`src/rtl/mem_arb_pkg.sv`:
```
// Shared definitions for the icemem port arbiter: FSM encoding, port indices
// and default memory geometry (kept in step with icemem).
package mem_arb_pkg;
  localparam int ADDR_W_DEF = 8;
  localparam int DATA_W_DEF = 32;

  localparam int PORT_CPU = 0;
  localparam int PORT_LDR = 1;

  typedef enum logic {
    IDLE    = 1'b0,
    RD_WAIT = 1'b1
  } arb_state_t;
endpackage

```
`src/rtl/rr_pick2.sv`:
```
// Two-way round-robin picker: combinational one-hot pick, registered pointer.
// The pointer only moves on contention, or is pinned to port 1 when asked.
module rr_pick2 (
  input  logic       clk,
  input  logic       rst_n,
  input  logic       clk_enable,
  input  logic [1:0] req,
  input  logic       take,
  input  logic       pin,
  output logic [1:0] pick,
  output logic       win
);
  logic ptr;

  always_comb begin
    pick = 2'b00;
    win  = ptr;
    if (req == 2'b11) begin
      win  = ptr;
      pick = ptr ? 2'b10 : 2'b01;
    end else if (req[1]) begin
      win  = 1'b1;
      pick = 2'b10;
    end else if (req[0]) begin
      win  = 1'b0;
      pick = 2'b01;
    end
  end

  always_ff @(posedge clk or negedge rst_n) begin
    if (!rst_n)                            ptr <= 1'b0;
    else if (clk_enable) begin
      if (pin)                             ptr <= 1'b1;
      else if (take && (req == 2'b11))     ptr <= ~win;
    end
  end
endmodule

```
`src/rtl/mem_port_arbiter.sv`:
```
// Shares the single icemem port between the CPU (port 0) and the loader (port 1).
// Define MEM_ARB_LOCK_EN to add the loader 'lock' input for atomic multi-word loads.
module mem_port_arbiter
  import mem_arb_pkg::*;
#(
  parameter int ADDR_W   = ADDR_W_DEF,
  parameter int DATA_W   = DATA_W_DEF,
  parameter int READ_LAT = 1
) (
  input  logic                clk,
  input  logic                rst_n,
  input  logic                clk_enable,
`ifdef MEM_ARB_LOCK_EN
  input  logic                lock,
`endif
  input  logic [1:0]          req,
  input  logic [1:0]          we,
  input  logic [2*ADDR_W-1:0] addr,
  input  logic [2*DATA_W-1:0] wdata,
  output logic [1:0]          gnt,
  output logic [1:0]          rvalid,
  output logic [DATA_W-1:0]   rdata,
  output logic [ADDR_W-1:0]   mem_read_address,
  output logic [ADDR_W-1:0]   mem_write_address,
  output logic [DATA_W-1:0]   mem_write_data,
  output logic                mem_write_enable,
  input  logic [DATA_W-1:0]   mem_read_data
);
  localparam logic [1:0] LAT = 2'(READ_LAT);

  arb_state_t        state, state_nx;
  logic [1:0]        cnt, cnt_nx;
  logic              owner, owner_nx;
  logic [1:0]        gnt_nx, rvalid_nx;
  logic              we_nx;
  logic [DATA_W-1:0] rdata_nx, wd_nx;
  logic [ADDR_W-1:0] ra_nx, wa_nx;

  logic       block, idle_ok, take, pin, win;
  logic [1:0] req_m, pick;
  logic [ADDR_W-1:0] sel_addr;
  logic [DATA_W-1:0] sel_wdata;

`ifdef MEM_ARB_LOCK_EN
  assign block = lock && (owner == 1'(PORT_LDR));
`else
  assign block = 1'b0;
`endif

  // No grant while a grant pulse is still showing: the requester has not yet
  // had an enabled cycle to see it and drop or change its request.
  assign req_m   = {req[PORT_LDR], req[PORT_CPU] & ~block};
  assign idle_ok = (state == IDLE) && (gnt == 2'b00);
  assign take    = idle_ok && (req_m != 2'b00);
  assign pin     = (state == IDLE) && block;

  rr_pick2 u_pick (
    .clk        (clk),
    .rst_n      (rst_n),
    .clk_enable (clk_enable),
    .req        (req_m),
    .take       (take),
    .pin        (pin),
    .pick       (pick),
    .win        (win)
  );

  assign sel_addr  = win ? addr[2*ADDR_W-1:ADDR_W]  : addr[ADDR_W-1:0];
  assign sel_wdata = win ? wdata[2*DATA_W-1:DATA_W] : wdata[DATA_W-1:0];

  always_comb begin
    state_nx  = state;
    cnt_nx    = cnt;
    owner_nx  = owner;
    gnt_nx    = 2'b00;
    rvalid_nx = 2'b00;
    we_nx     = 1'b0;
    rdata_nx  = rdata;
    ra_nx     = mem_read_address;
    wa_nx     = mem_write_address;
    wd_nx     = mem_write_data;
    case (state)
      IDLE: begin
        if (take) begin
          gnt_nx   = pick;
          owner_nx = win;
          if (we[win]) begin
            we_nx = 1'b1;
            wa_nx = sel_addr;
            wd_nx = sel_wdata;
          end else begin
            ra_nx    = sel_addr;
            cnt_nx   = LAT;
            state_nx = RD_WAIT;
          end
        end
      end
      RD_WAIT: begin
        if (cnt == 2'd0) begin
          rdata_nx  = mem_read_data;
          rvalid_nx = owner ? 2'b10 : 2'b01;
          state_nx  = IDLE;
        end else begin
          cnt_nx = cnt - 2'd1;
        end
      end
      default: state_nx = IDLE;
    endcase
  end

  always_ff @(posedge clk or negedge rst_n) begin
    if (!rst_n) begin
      state             <= IDLE;
      cnt               <= 2'd0;
      owner             <= 1'b0;
      gnt               <= 2'b00;
      rvalid            <= 2'b00;
      rdata             <= '0;
      mem_read_address  <= '0;
      mem_write_address <= '0;
      mem_write_data    <= '0;
      mem_write_enable  <= 1'b0;
    end else if (clk_enable) begin
      state             <= state_nx;
      cnt               <= cnt_nx;
      owner             <= owner_nx;
      gnt               <= gnt_nx;
      rvalid            <= rvalid_nx;
      rdata             <= rdata_nx;
      mem_read_address  <= ra_nx;
      mem_write_address <= wa_nx;
      mem_write_data    <= wd_nx;
      mem_write_enable  <= we_nx;
    end
  end
endmodule

```
`config.mk`:
```
export PLATFORM = asap7
export DESIGN_NAME = mem_port_arbiter
export DESIGN_NICKNAME = d
export VERILOG_FILES = /design/src/rtl/mem_arb_pkg.sv /design/src/rtl/rr_pick2.sv /design/src/rtl/mem_port_arbiter.sv
export SDC_FILE = /design/constraint.sdc
export NUM_CORES = 1
export LEC_CHECK = 0
export BUFFER_PORTS_ARGS = -buffer_cell BUFx3_ASAP7_75t_R
export CORE_MARGIN = 1
export CORE_UTILIZATION = 45
export CORNER = BC
export DETAILED_ROUTE_END_ITERATION = 6
export PLACE_DENSITY = 0.74
export SETUP_SLACK_MARGIN = 2.0
export SYNTH_ARGS = -nofsm -noshare
export SYNTH_HDL_FRONTEND = slang
export SYNTH_SLANG_ARGS = --single-unit
```
`constraint.sdc`:
```
# times in ps, capacitances in fF
create_clock -name clk -period 210 [get_ports clk]
set_input_delay 31.5 -clock clk [delete_from_list [all_inputs] [get_ports clk]]
set_output_delay 31.5 -clock clk [all_outputs]
set_load 1 [all_outputs]
```
==> results of run 1 <==
## worst max-delay path by stage
stage	from	end
floorplan	u_pick.ptr	cnt[0]
global placement	u_pick.ptr	mem_write_address[3]
detailed placement	u_pick.ptr	mem_write_address[1]
CTS	u_pick.ptr	mem_write_address[1]
global route	u_pick.ptr	mem_write_data[16]
finish	u_pick.ptr	mem_write_address[1]
## registers in the layout, indices dropped and copies added (netlist names), 2 cells and up
name               flops
mem_read_address       8
mem_write_address      8
rdata                 32
mem_write_data        32
cnt                    2
rvalid                 2
gnt                    2
## per-layer routing
layer	global-route usage	part of all wire	up-vias
M7	0	0	-
M6	0	0	0
M5	0.04324	0.059	0
M4	0.04207	0.12	101
M3	0.1764	0.46	398
M2	0.2123	0.36	2839
M1	-	-	2078
## timing repair
action                                 CTS  global route
hold buffers                             9             0
setup buffers                            0             5
setup endpoints to repair                0            33
gates resized for setup                  0             0
endpoints found under the hold margin   13             0
## power by group through the flow
stage	logic (mW)	registers, mW	clock network (mW)
floorplan	0.986	1.25	0
global placement	1.59	1.27	0
detailed placement	1.60	1.27	0
CTS	1.61	1.25	0.393
global route	1.70	1.27	0.414
finish	1.62	1.25	0.388
## Yosys cell counts
cell type	number	area share
DFFASRHQNx1	90	0.50
INVx1	90	0.058
NAND2x1	66	0.085
AO21x1	50	0.064
AOI21x1	48	0.082
AND2x2	40	0.051
AND4x1	34	0.051
BUFx2	26	0.028
OA21x2	19	0.029
OAI21x1	5	0.0086
OAI22x1	4	0.0086
BUFx3	3	0.0039
BUFx6f	3	0.0064
AND3x1	2	0.0026
MAJx2	2	0.0039
OR3x1	2	0.0026
INVx2	1	0.00086
NAND2x2	1	0.0021
NOR2x2	1	0.0021
OA211x2	1	0.0017
OA22x2	1	0.0021
OR2x2	1	0.0013
TIEHIx1	1	0.00064
XNOR2x2	1	0.0024
## worst max-delay path, stage by stage (launching register included)
cell and delay, ps:
DFFASRHQNx1 53, OR2x2 21, AO21x1 15, OA211x2 38
NAND2x2 16, BUFx3 22, OA21x2 20
## per-stage QoR
stage	utilization	worst slack, ps	cells	hold slack [ps]	cell area, um^2
after floorplan	-	14.63	581	14.60	71.88
final	0.6352	7.758	889	5.172	94.61
after CTS	0.6323	4.684	884	4.568	94.17
after detailed placement	0.6165	7.866	860	38.48	91.82
after global placement	0.6165	10.72	860	38.30	91.82
after global routing	0.6352	1.372	889	2.508	94.61
## area by class of cell
type	count	share of cell area
Clock buffer	14	0.01695
Clock inverter	1	0.0009246
Inverter	91	0.04223
Multi-Input combinational cell	278	0.2879
Sequential cell	90	0.3606
Tap cell	90	0.02774
Tie cell	90	0.04161
Timing Repair Buffer	235	0.2221
## logic make-up after synthesis
group	synth area share
compound gates	0.1962
xor+xnor	0.002359
buf+inv	0.09693
fa+ha+maj	0.003860
flops	0.5018
other cells	0.0006434
simple gates	0.1982
==> summary.md, run 1 <==
| Metric | Value |
|---|---|
| Worst Setup Path Type | `register to register` |
| M2 wire length | `564 um` |
| Max IR drop VDD | `approximately 7.8 mV` |
| Net Switching | `1.131 mW` |
| Crit path time final | `roughly 200 ps` |
| Post-DRT Antenna Nets | `0` |
| WL final | `1563 um` |
| Setup total negative slack | `0 ps` |
| Multi-input logic area | `27.24 um^2` |
| Boundary pin count | `roughly 200` |
| Via density | `around 6.1` |
| GR Overflow Total | `0` |
| Sequential-to-total area share from yosys stat | `0.5018` |
| Mapped Cells | `492` |
| Internal Power | `2.124 mW` |
| Drt drc | `0` |
| Synth Register Bits | `90` |
| M3 wire len | `718 um` |
| FP Rows | `45` |
| Critical Path AT | `236 ps` |
| Initial Util | `0.4565` |
| Mean post-synth cell area | `0.1382 um^2` |
| DR vias | `5416` |
| Leakage | `50.03 nW` |
| Cts bufs inserted | `9` |
| R2R setup slack | `8 ps` |
| DIE WIDTH | `14.29 um` |
| Number of global-route vias before repair | `5328` |
| I/O Buffers | `203` |
| Die area | `204.2 um^2` |
| FMAX | `4945 MHz` |
| CP endpoint kind | `register` |
| Rel. slew slack | `0.6534` |
| Post-Syn Area | `between 60 and 70 um^2` |
| Clk pwr share | `0.119` |
| FF/Latch Area | `34.12 um^2` |
| M4 routed WL | `~190 um` |
| Crit-path max FO | `10` |
| Unrepaired setup endpoints after global routing | `false` |
| DR pass1 iterations | `4` |
| First-pass GRT wire length | `2558 um` |
| Critical R2R Launch | `u_pick.ptr` |
| Most common cell after layout, fill and taps aside | `BUFx3` |
| Tot Pwr | `roughly 3.3 mW` |
| Clock buffer depth | `2` |
| Max-Cap Viols | `0` |
| Wire length per cell | `1.758 um` |
| Synth-to-Final Area Change | `39.16%` |
| Pin count of the biggest net entering global routing | `45` |
| Clk sinks | `90` |
| CTS tree | `built` |
| Commonest cells after routing, fill and taps aside | `BUFx3, INVx1, DFFASRHQNx1, TIEHIx1, NAND2x1` |
| Status | `complete, no violations` |
| P per Cell Area | `34400 mW/mm^2` |
| Register share of total power | `0.384` |
| R2R depth | `6` |
| Ant diodes | `0` |
| Skew final | `3.022 ps` |
| Clock slew at reported path FFs | `19 ps` |
| Least-Margin Pin Slew | `110.9 ps` |
| Hold crit path type | `primary input to asynchronous set/reset pin` |
| Final Hold Fails | `0` |
| Period utilization | `0.9631` |
| Share of cells above drive strength 1 | `0.3980` |
| Startpoint types | `register` |
| Tot GR Track Use | `0.09584` |
| Drt first-iter violations | `141` |
| Share of total power in combinational logic | `0.497` |
| Number of fill cells | `approximately 820` |
| GPL Wtd Cong | `about 0.57` |
| YS warnings | `1` |
| Insertion delay to the later sink of the worst-skew pair | `47 ps` |
| Final setup violation count | `0` |
| Pins Over Slew Limit | `0` |
| CORE AREA | `148.9 um^2` |
| Die height | `14.29 um` |
| Reg-to-reg endpoint | `mem_write_address[1]` |
| HPWL Detailed | `1244 um` |
| Root Buffer | `BUFx4` |
| NumNets Final | `just over 900` |
| Sw frac | `0.3475` |
| H-tree Lvls | `3` |
| Critical path required time | `244 ps` |
| Synth cell types | `24` |
No activity file was read; power rests on OpenSTA's default activity.
==> run 2: changes to the inputs <==
--- a/config.mk
+++ b/config.mk
@@ -5,12 +5,13 @@
 export SDC_FILE = /design/constraint.sdc
 export NUM_CORES = 1
 export LEC_CHECK = 0
-export BUFFER_PORTS_ARGS = -buffer_cell BUFx3_ASAP7_75t_R
+export ABC_AREA = 1
 export CORE_MARGIN = 1
 export CORE_UTILIZATION = 45
 export CORNER = BC
 export DETAILED_ROUTE_END_ITERATION = 6
-export PLACE_DENSITY = 0.74
+export DONT_BUFFER_PORTS = 1
+export PLACE_DENSITY = 0.62
 export SETUP_SLACK_MARGIN = 2.0
 export SYNTH_ARGS = -nofsm -noshare
 export SYNTH_HDL_FRONTEND = slang
==> run 2 against run 1 <==
Effect of this change: combinational power decreased by 28%; via count shrank 4.8%; setup slack improved by 2.1 ps; sequential cell count stayed put; final cell count shrank 5.7%; cell area shrank 7.6%; register-to-register slack improved by 2 ps; routed wire length down 2.0%; critical endpoint is now mem_write_data[4]; largest cell class unchanged; largest power group is now registers; highest routed layer unchanged.
==> summary.md, run 2 <==
| Metric | Value |
|---|---|
| Synth Register Bits | `90` |
| CTS tree | `built` |
| Clock buffer depth | `2` |
| Largest regs | `mem_write_data (32), rdata (32)` |
| Period utilization | `0.9531` |
| Synth-to-Final Area Change | `24.49%` |
| Startpoint types | `register` |
| Leakage | `38.82 nW` |
| Most common cell after layout, fill and taps aside | `INVx1` |
| Final Hold Fails | `0` |
| Via density | `6.155` |
| Share of cells above drive strength 1 | `0.2193` |
| Count leader, synth | `INVx1` |
| Final setup violation count | `0` |
| H-tree Lvls | `3` |
| Sequential-to-total area share from yosys stat | `0.4861` |
| Reg-to-reg endpoint | `mem_write_data[4]` |
| FMAX | `~5000 MHz` |
| R2R setup slack | `10 ps` |
| Status | `complete, no violations` |
| Post-route setup slack | `9.850 ps` |
| Max-Cap Viols | `0` |
| Clock slew at reported path FFs | `19 ps` |
| Worst Hold Depth | `3` |
| Tot GR Track Use | `0.09074` |
| Hold crit path type | `primary input to register` |
| Initial Util | `0.4651` |
| Mean post-synth cell area | `0.1319 um^2` |
| Die height | `14.49 um` |
| Post-Syn Area | `70.19 um^2` |
| Number of global-route vias before repair | `5035` |
| Post-synth top area share | `0.4861` |
| Crit path time final | `between 200 and 250 ps` |
| Wire length per cell | `1.827 um` |
| GR Overflow Total | `0` |
| Cts bufs inserted | `9` |
| M3 wire len | `just over 700 um` |
| Least-Margin Pin Slew | `between 150 and 200 ps` |
| M4 routed WL | `roughly 200 um` |
| Worst Setup Path Type | `register to register` |
| DR pass1 iterations | `3` |
| M2 wire length | `497 um` |
| Boundary pin count | `204` |
| Ant diodes | `0` |
| Die area | `209.9 um^2` |
| P per Cell Area | `32130 mW/mm^2` |
| Prevailing post-synth register cell | `DFFASRHQNx1` |
| Critical path required time | `253 ps` |
| Skew final | `2.846 ps` |
| FP Rows | `45` |
| Synth cell count leaders | `INVx1, NAND2x1, OAI21x1, DFFASRHQNx1, AO21x1` |
| Critical R2R Launch | `u_pick.ptr` |
| Insertion delay to the later sink of the worst-skew pair | `47 ps` |
| NumNets Final | `865` |
| Unrepaired setup endpoints after global routing | `false` |
| I/O Buffers | `0` |
| Async S/R FF share, synth | `1.000` |
| Max IR drop VDD | `8.120 mV` |
| YS warnings | `1` |
| DR vias | `5158` |
| HP Start | `mem_read_data[27]` |
| GPL Wtd Cong | `0.5668` |
| Pin count of the biggest net entering global routing | `91` |
| Top cells by area, synth | `DFFASRHQNx1, OAI21x1, NAND2x1` |
| Mapped Cells | `between 500 and 600` |
| Top Layer Used | `M5` |
| CP endpoint kind | `register` |
| Pins Over Slew Limit | `0` |
| Hold Path End | `rdata[27]` |
| Commonest cells after routing, fill and taps aside | `INVx1, BUFx2, OAI21x1, NAND2x1` |
| CORE AREA | `about 150 um^2` |
| Hold slack | `approximately 3.0 ps` |
| Leading area contributor after synthesis | `DFFASRHQNx1` |
| Drt first-iter violations | `109` |
| Clk sinks | `90` |
| Rel. slew slack | `0.4276` |
| Crit-path max FO | `24` |
| Synth cell types | `21` |
| First-pass GRT wire length | `2441 um` |
| Dpl ws | `10.67 ps` |
| Critical Path AT | `243 ps` |
| Drt drc | `0` |
| R2R depth | `8` |
| DIE WIDTH | `14.49 um` |
| Setup total negative slack | `0 ps` |
| Post-DRT Antenna Nets | `0` |
| WL final | `1531 um` |
| Root Buffer | `BUFx4` |
| HPWL Detailed | `1133 um` |
| Number of fill cells | `794` |
[run 2: cell types whose count changed after synthesis, sizes merged, moves of 3 or more]
cell,change
OAI21,+88
AND3,+31
NAND3,+3
AND4,-34
OAI22,-4
NOR2,+4
AND2,-36
AO21,-15
BUF,-6
NAND2,+26
AOI21,-44
INV,+48
OA21,-19
[run 2: worst max-delay path by stage]
stage / startpoint / endpoint / slack (ps)
floorplan: u_pick.ptr / state / 20
global placement: u_pick.ptr / mem_write_data[18] / 14
detailed placement: u_pick.ptr / mem_write_data[18] / 11
CTS: u_pick.ptr / mem_write_data[18] / 7
global route: u_pick.ptr / mem_write_data[12] / 2
finish: u_pick.ptr / mem_write_data[4] / 10
[run 2: per-layer routing]
metal | GRT usage | vias up
M6 | 0 | 0
M5 | 0.04637 | 0
M4 | 0.03942 | 117
M3 | 0.1744 | 366
M7 | 0 | -
M2 | 0.1885 | 2731
M1 | - | 1944
[run 2: repair_timing]
action                                  4_1_cts  5_1_grt
endpoints found under the setup margin        0       28
hold endpoints to repair                    177        2
hold buffers                                119        2
setup buffers                                 0        3
[run 2: layout make-up]
cell class | instances | area (um^2) | area share
Clock buffer | 12 | 1.618 | 0.01852
Clock inverter | 1 | 0.08748 | 0.001001
Inverter | 139 | 6.109 | 0.06991
Multi-Input combinational cell | 276 | 27.89 | 0.3192
Sequential cell | 90 | 34.12 | 0.3905
Tap cell | 90 | 2.624 | 0.03004
Tie cell | 90 | 3.937 | 0.04505
Timing Repair Buffer | 140 | 10.99 | 0.1258
[run 2: critical path, cell delays in order, from the launching register on]
cell	delay [ps]
DFFASRHQNx1	50
INVx2	14
AOI21x1	22
NOR2x2	20
BUFx6f	22
NAND2x1	19
OAI21x1	11
NAND2x1	13
OAI21x1	9
[run 2: cell families (layout without fill, tap and decap cells)]
kind of cell,count (synthesis),in the layout,synth area share
AOI/OAI and AO/OA,135,135,0.2100
and+or+nand+nor,140,140,0.1851
other,1,90,0.0006232
DFF,90,90,0.4861
buffers and inverters,165,292,0.1159
xor gates and xnor gates,1,1,0.002285
[run 2: stage by stage]
stage | power [mW] | instance area, um^2 | std cells | util
after global routing | 2.922 | 87.38 | 838 | 0.5790
after CTS | 2.821 | 86.97 | 833 | 0.5763
after detailed placement | 2.341 | 76.49 | 701 | 0.5069
after global placement | 2.325 | 76.49 | 701 | 0.5069
after floorplan | 2.194 | 74.08 | 621 | -
final | 2.807 | 87.38 | 838 | 0.5790
[run 2: power breakdown]
group | internal (mW) | total (mW) | leakage, nW | switching, mW
combinational | 0.442 | 1.17 | 27.2 | 0.730
sequential | 1.04 | 1.23 | 10.2 | 0.184
clock | 0.202 | 0.408 | 1.44 | 0.207
==> run 3: changes to the inputs <==
--- a/config.mk
+++ b/config.mk
@@ -7,11 +7,11 @@
 export LEC_CHECK = 0
 export ABC_AREA = 1
 export CORE_MARGIN = 1
-export CORE_UTILIZATION = 45
+export CORE_UTILIZATION = 38
 export CORNER = BC
 export DETAILED_ROUTE_END_ITERATION = 6
 export DONT_BUFFER_PORTS = 1
-export PLACE_DENSITY = 0.62
+export PLACE_DENSITY = 0.55
 export SETUP_SLACK_MARGIN = 2.0
 export SYNTH_ARGS = -nofsm -noshare
 export SYNTH_HDL_FRONTEND = slang
==> run 3 against run 2 <==
Effect of this change: fmax down 1.2%; combinational power up 3%; critical path depth up 1; clock power down 2%; register-to-register slack worse by 2 ps; worst hold slack worse by 0.29 ps; first-iteration DRC count down 58%; routed wire length down 1.1%; power up 0.97%; largest cell class unchanged.
==> summary.md, run 3 (synthesis results as in run 2) <==
| Metric | Value |
|---|---|
| Boundary pin count | `204` |
| Period utilization | `0.9645` |
| CTS tree | `built` |
| Status | `complete, no violations` |
| FMAX | `a little under 5000 MHz` |
| Tot GR Track Use | `0.07673` |
| Hold slack | `2.696 ps` |
| DR pass1 iterations | `3` |
| Largest regs | `mem_write_data (32), rdata (32)` |
| Unrepaired setup endpoints after global routing | `false` |
| Startpoint types | `register` |
| R2R setup slack | `7 ps` |
| Crit path time final | `202.5 ps` |
| Leakage | `39.77 nW` |
| Root Buffer | `BUFx4` |
| Number of global-route vias before repair | `5054` |
| Drt drc | `0` |
| Final setup violation count | `0` |
| Post-route setup slack | `7.462 ps` |
| Share of cells above drive strength 1 | `0.2425` |
| Dpl ws | `11.20 ps` |
| Critical path required time | `253 ps` |
| Rel. slew slack | `0.4302` |
| Via density | `around 6` |
| Critical Path AT | `about 250 ps` |
| Critical R2R Launch | `u_pick.ptr` |
| M3 wire len | `731 um` |
| Clock buffer depth | `2` |
| I/O Buffers | `0` |
| Post-DRT Antenna Nets | `0` |
| Pin count of the biggest net entering global routing | `91` |
| Worst Hold Depth | `3` |
| Final core occ | `0.4881` |
| Die height | `15.59 um` |
| Final Hold Fails | `0` |
| R2R depth | `9` |
| Number of fill cells | `937` |
| DR vias | `5148` |
| Tot Pwr | `2.834 mW` |
| Hold Path End | `rdata[16]` |
| WL final | `1514 um` |
| GPL Wtd Cong | `0.5343` |
| Reg-to-reg endpoint | `mem_write_data[10]` |
| FP Rows | `50` |
| Initial Util | `0.3836` |
| Final Cell Area | `89.32 um^2` |
| Cts bufs inserted | `9` |
| Most common cell after layout, fill and taps aside | `BUFx2` |
| Setup total negative slack | `0 ps` |
| Die area | `243.0 um^2` |
| Drt first-iter violations | `46` |
| Worst Setup Path Type | `register to register` |
| Synth-to-Final Area Change | `27.25%` |
| Area post-placement | `76.69 um^2` |
| NumNets Final | `885` |
| Max-Cap Viols | `0` |
| Inst Count DP | `710` |
| Post-route insts no fill | `roughly 870` |
| First-pass GRT wire length | `around 2400 um` |
| HPWL Detailed | `1106 um` |
| Max IR drop VDD | `8.377 mV` |
| Clock slew at reported path FFs | `between 20 and 25 ps` |
| P per Cell Area | `31730 mW/mm^2` |
| Least-Margin Pin Slew | `182.3 ps` |
| Crit-path max FO | `23` |
| DIE WIDTH | `approximately 16 um` |
| Pins Over Slew Limit | `0` |
| CP endpoint kind | `register` |
| Skew final | `between 3 and 4 ps` |
| M2 wire length | `516 um` |
| CORE AREA | `183.0 um^2` |
| M4 routed WL | `about 170 um` |
| GR Overflow Total | `0` |
| Hold crit path type | `primary input to register` |
| Insertion delay to the later sink of the worst-skew pair | `between 40 and 50 ps` |
| HP Start | `mem_read_data[16]` |
| Commonest cells after routing, fill and taps aside | `BUFx2, INVx1, OAI21x1, NAND2x1` |
| Wire length per cell | `1.738 um` |
| Ant diodes | `0` |
| H-tree Lvls | `3` |
| Clk sinks | `90` |
[run 3: report_power, final]
| group | internal, mW | switching (mW) |
|---|---|---|
| combinational | 0.476 | 0.734 |
| sequential | 1.04 | 0.183 |
| clock | 0.157 | 0.243 |
| total | 1.67 | 1.16 |
[run 3: worst max path at each step]
stage,startpoint,to,slack (ps)
after floorplan,u_pick.ptr,state,20
after CTS,u_pick.ptr,mem_write_data[10],7
after global routing,u_pick.ptr,mem_write_data[12],1
final,u_pick.ptr,mem_write_data[10],7
after global placement,u_pick.ptr,mem_write_data[4],17
after detailed placement,u_pick.ptr,mem_write_data[11],11
[run 3: repair_timing]
| item | in CTS | in global routing |
|---|---|---|
| endpoints found under the setup margin | 0 | 14 |
| setup buffers | 0 | 1 |
| hold buffers | 132 | 12 |
| hold endpoints to repair | 178 | 14 |
[run 3: critical path: stages, from the launching register on]
cell and delay (ps):
DFFASRHQNx1 49, INVx2 13, AOI21x1 21, NOR2x2 19
BUFx6f 25, NAND2x1 16, OAI21x1 10, BUFx2 16
NAND2x1 10, OAI21x1 10
[run 3: final cells by class]
type,count,area [um^2],area share
well taps,100,2.916,0.03265
flip-flops and latches,90,34.12,0.3820
clock buffers,10,1.152,0.01290
tie cells,90,3.937,0.04407
inverters,139,6.109,0.06840
multi-input cells,276,27.89,0.3123
repair buffers,160,12.41,0.1389
clock inverters,6,0.7873,0.008815
[run 3: per-layer routing]
layer / vias up / share of wire / track usage
M7: - / 0 / 0
M1: 1988 / - / -
M5: 0 / 0.065 / 0.03113
M4: 109 / 0.11 / 0.04025
M6: 0 / 0 / 0
M3: 318 / 0.48 / 0.1536
M2: 2733 / 0.34 / 0.1528
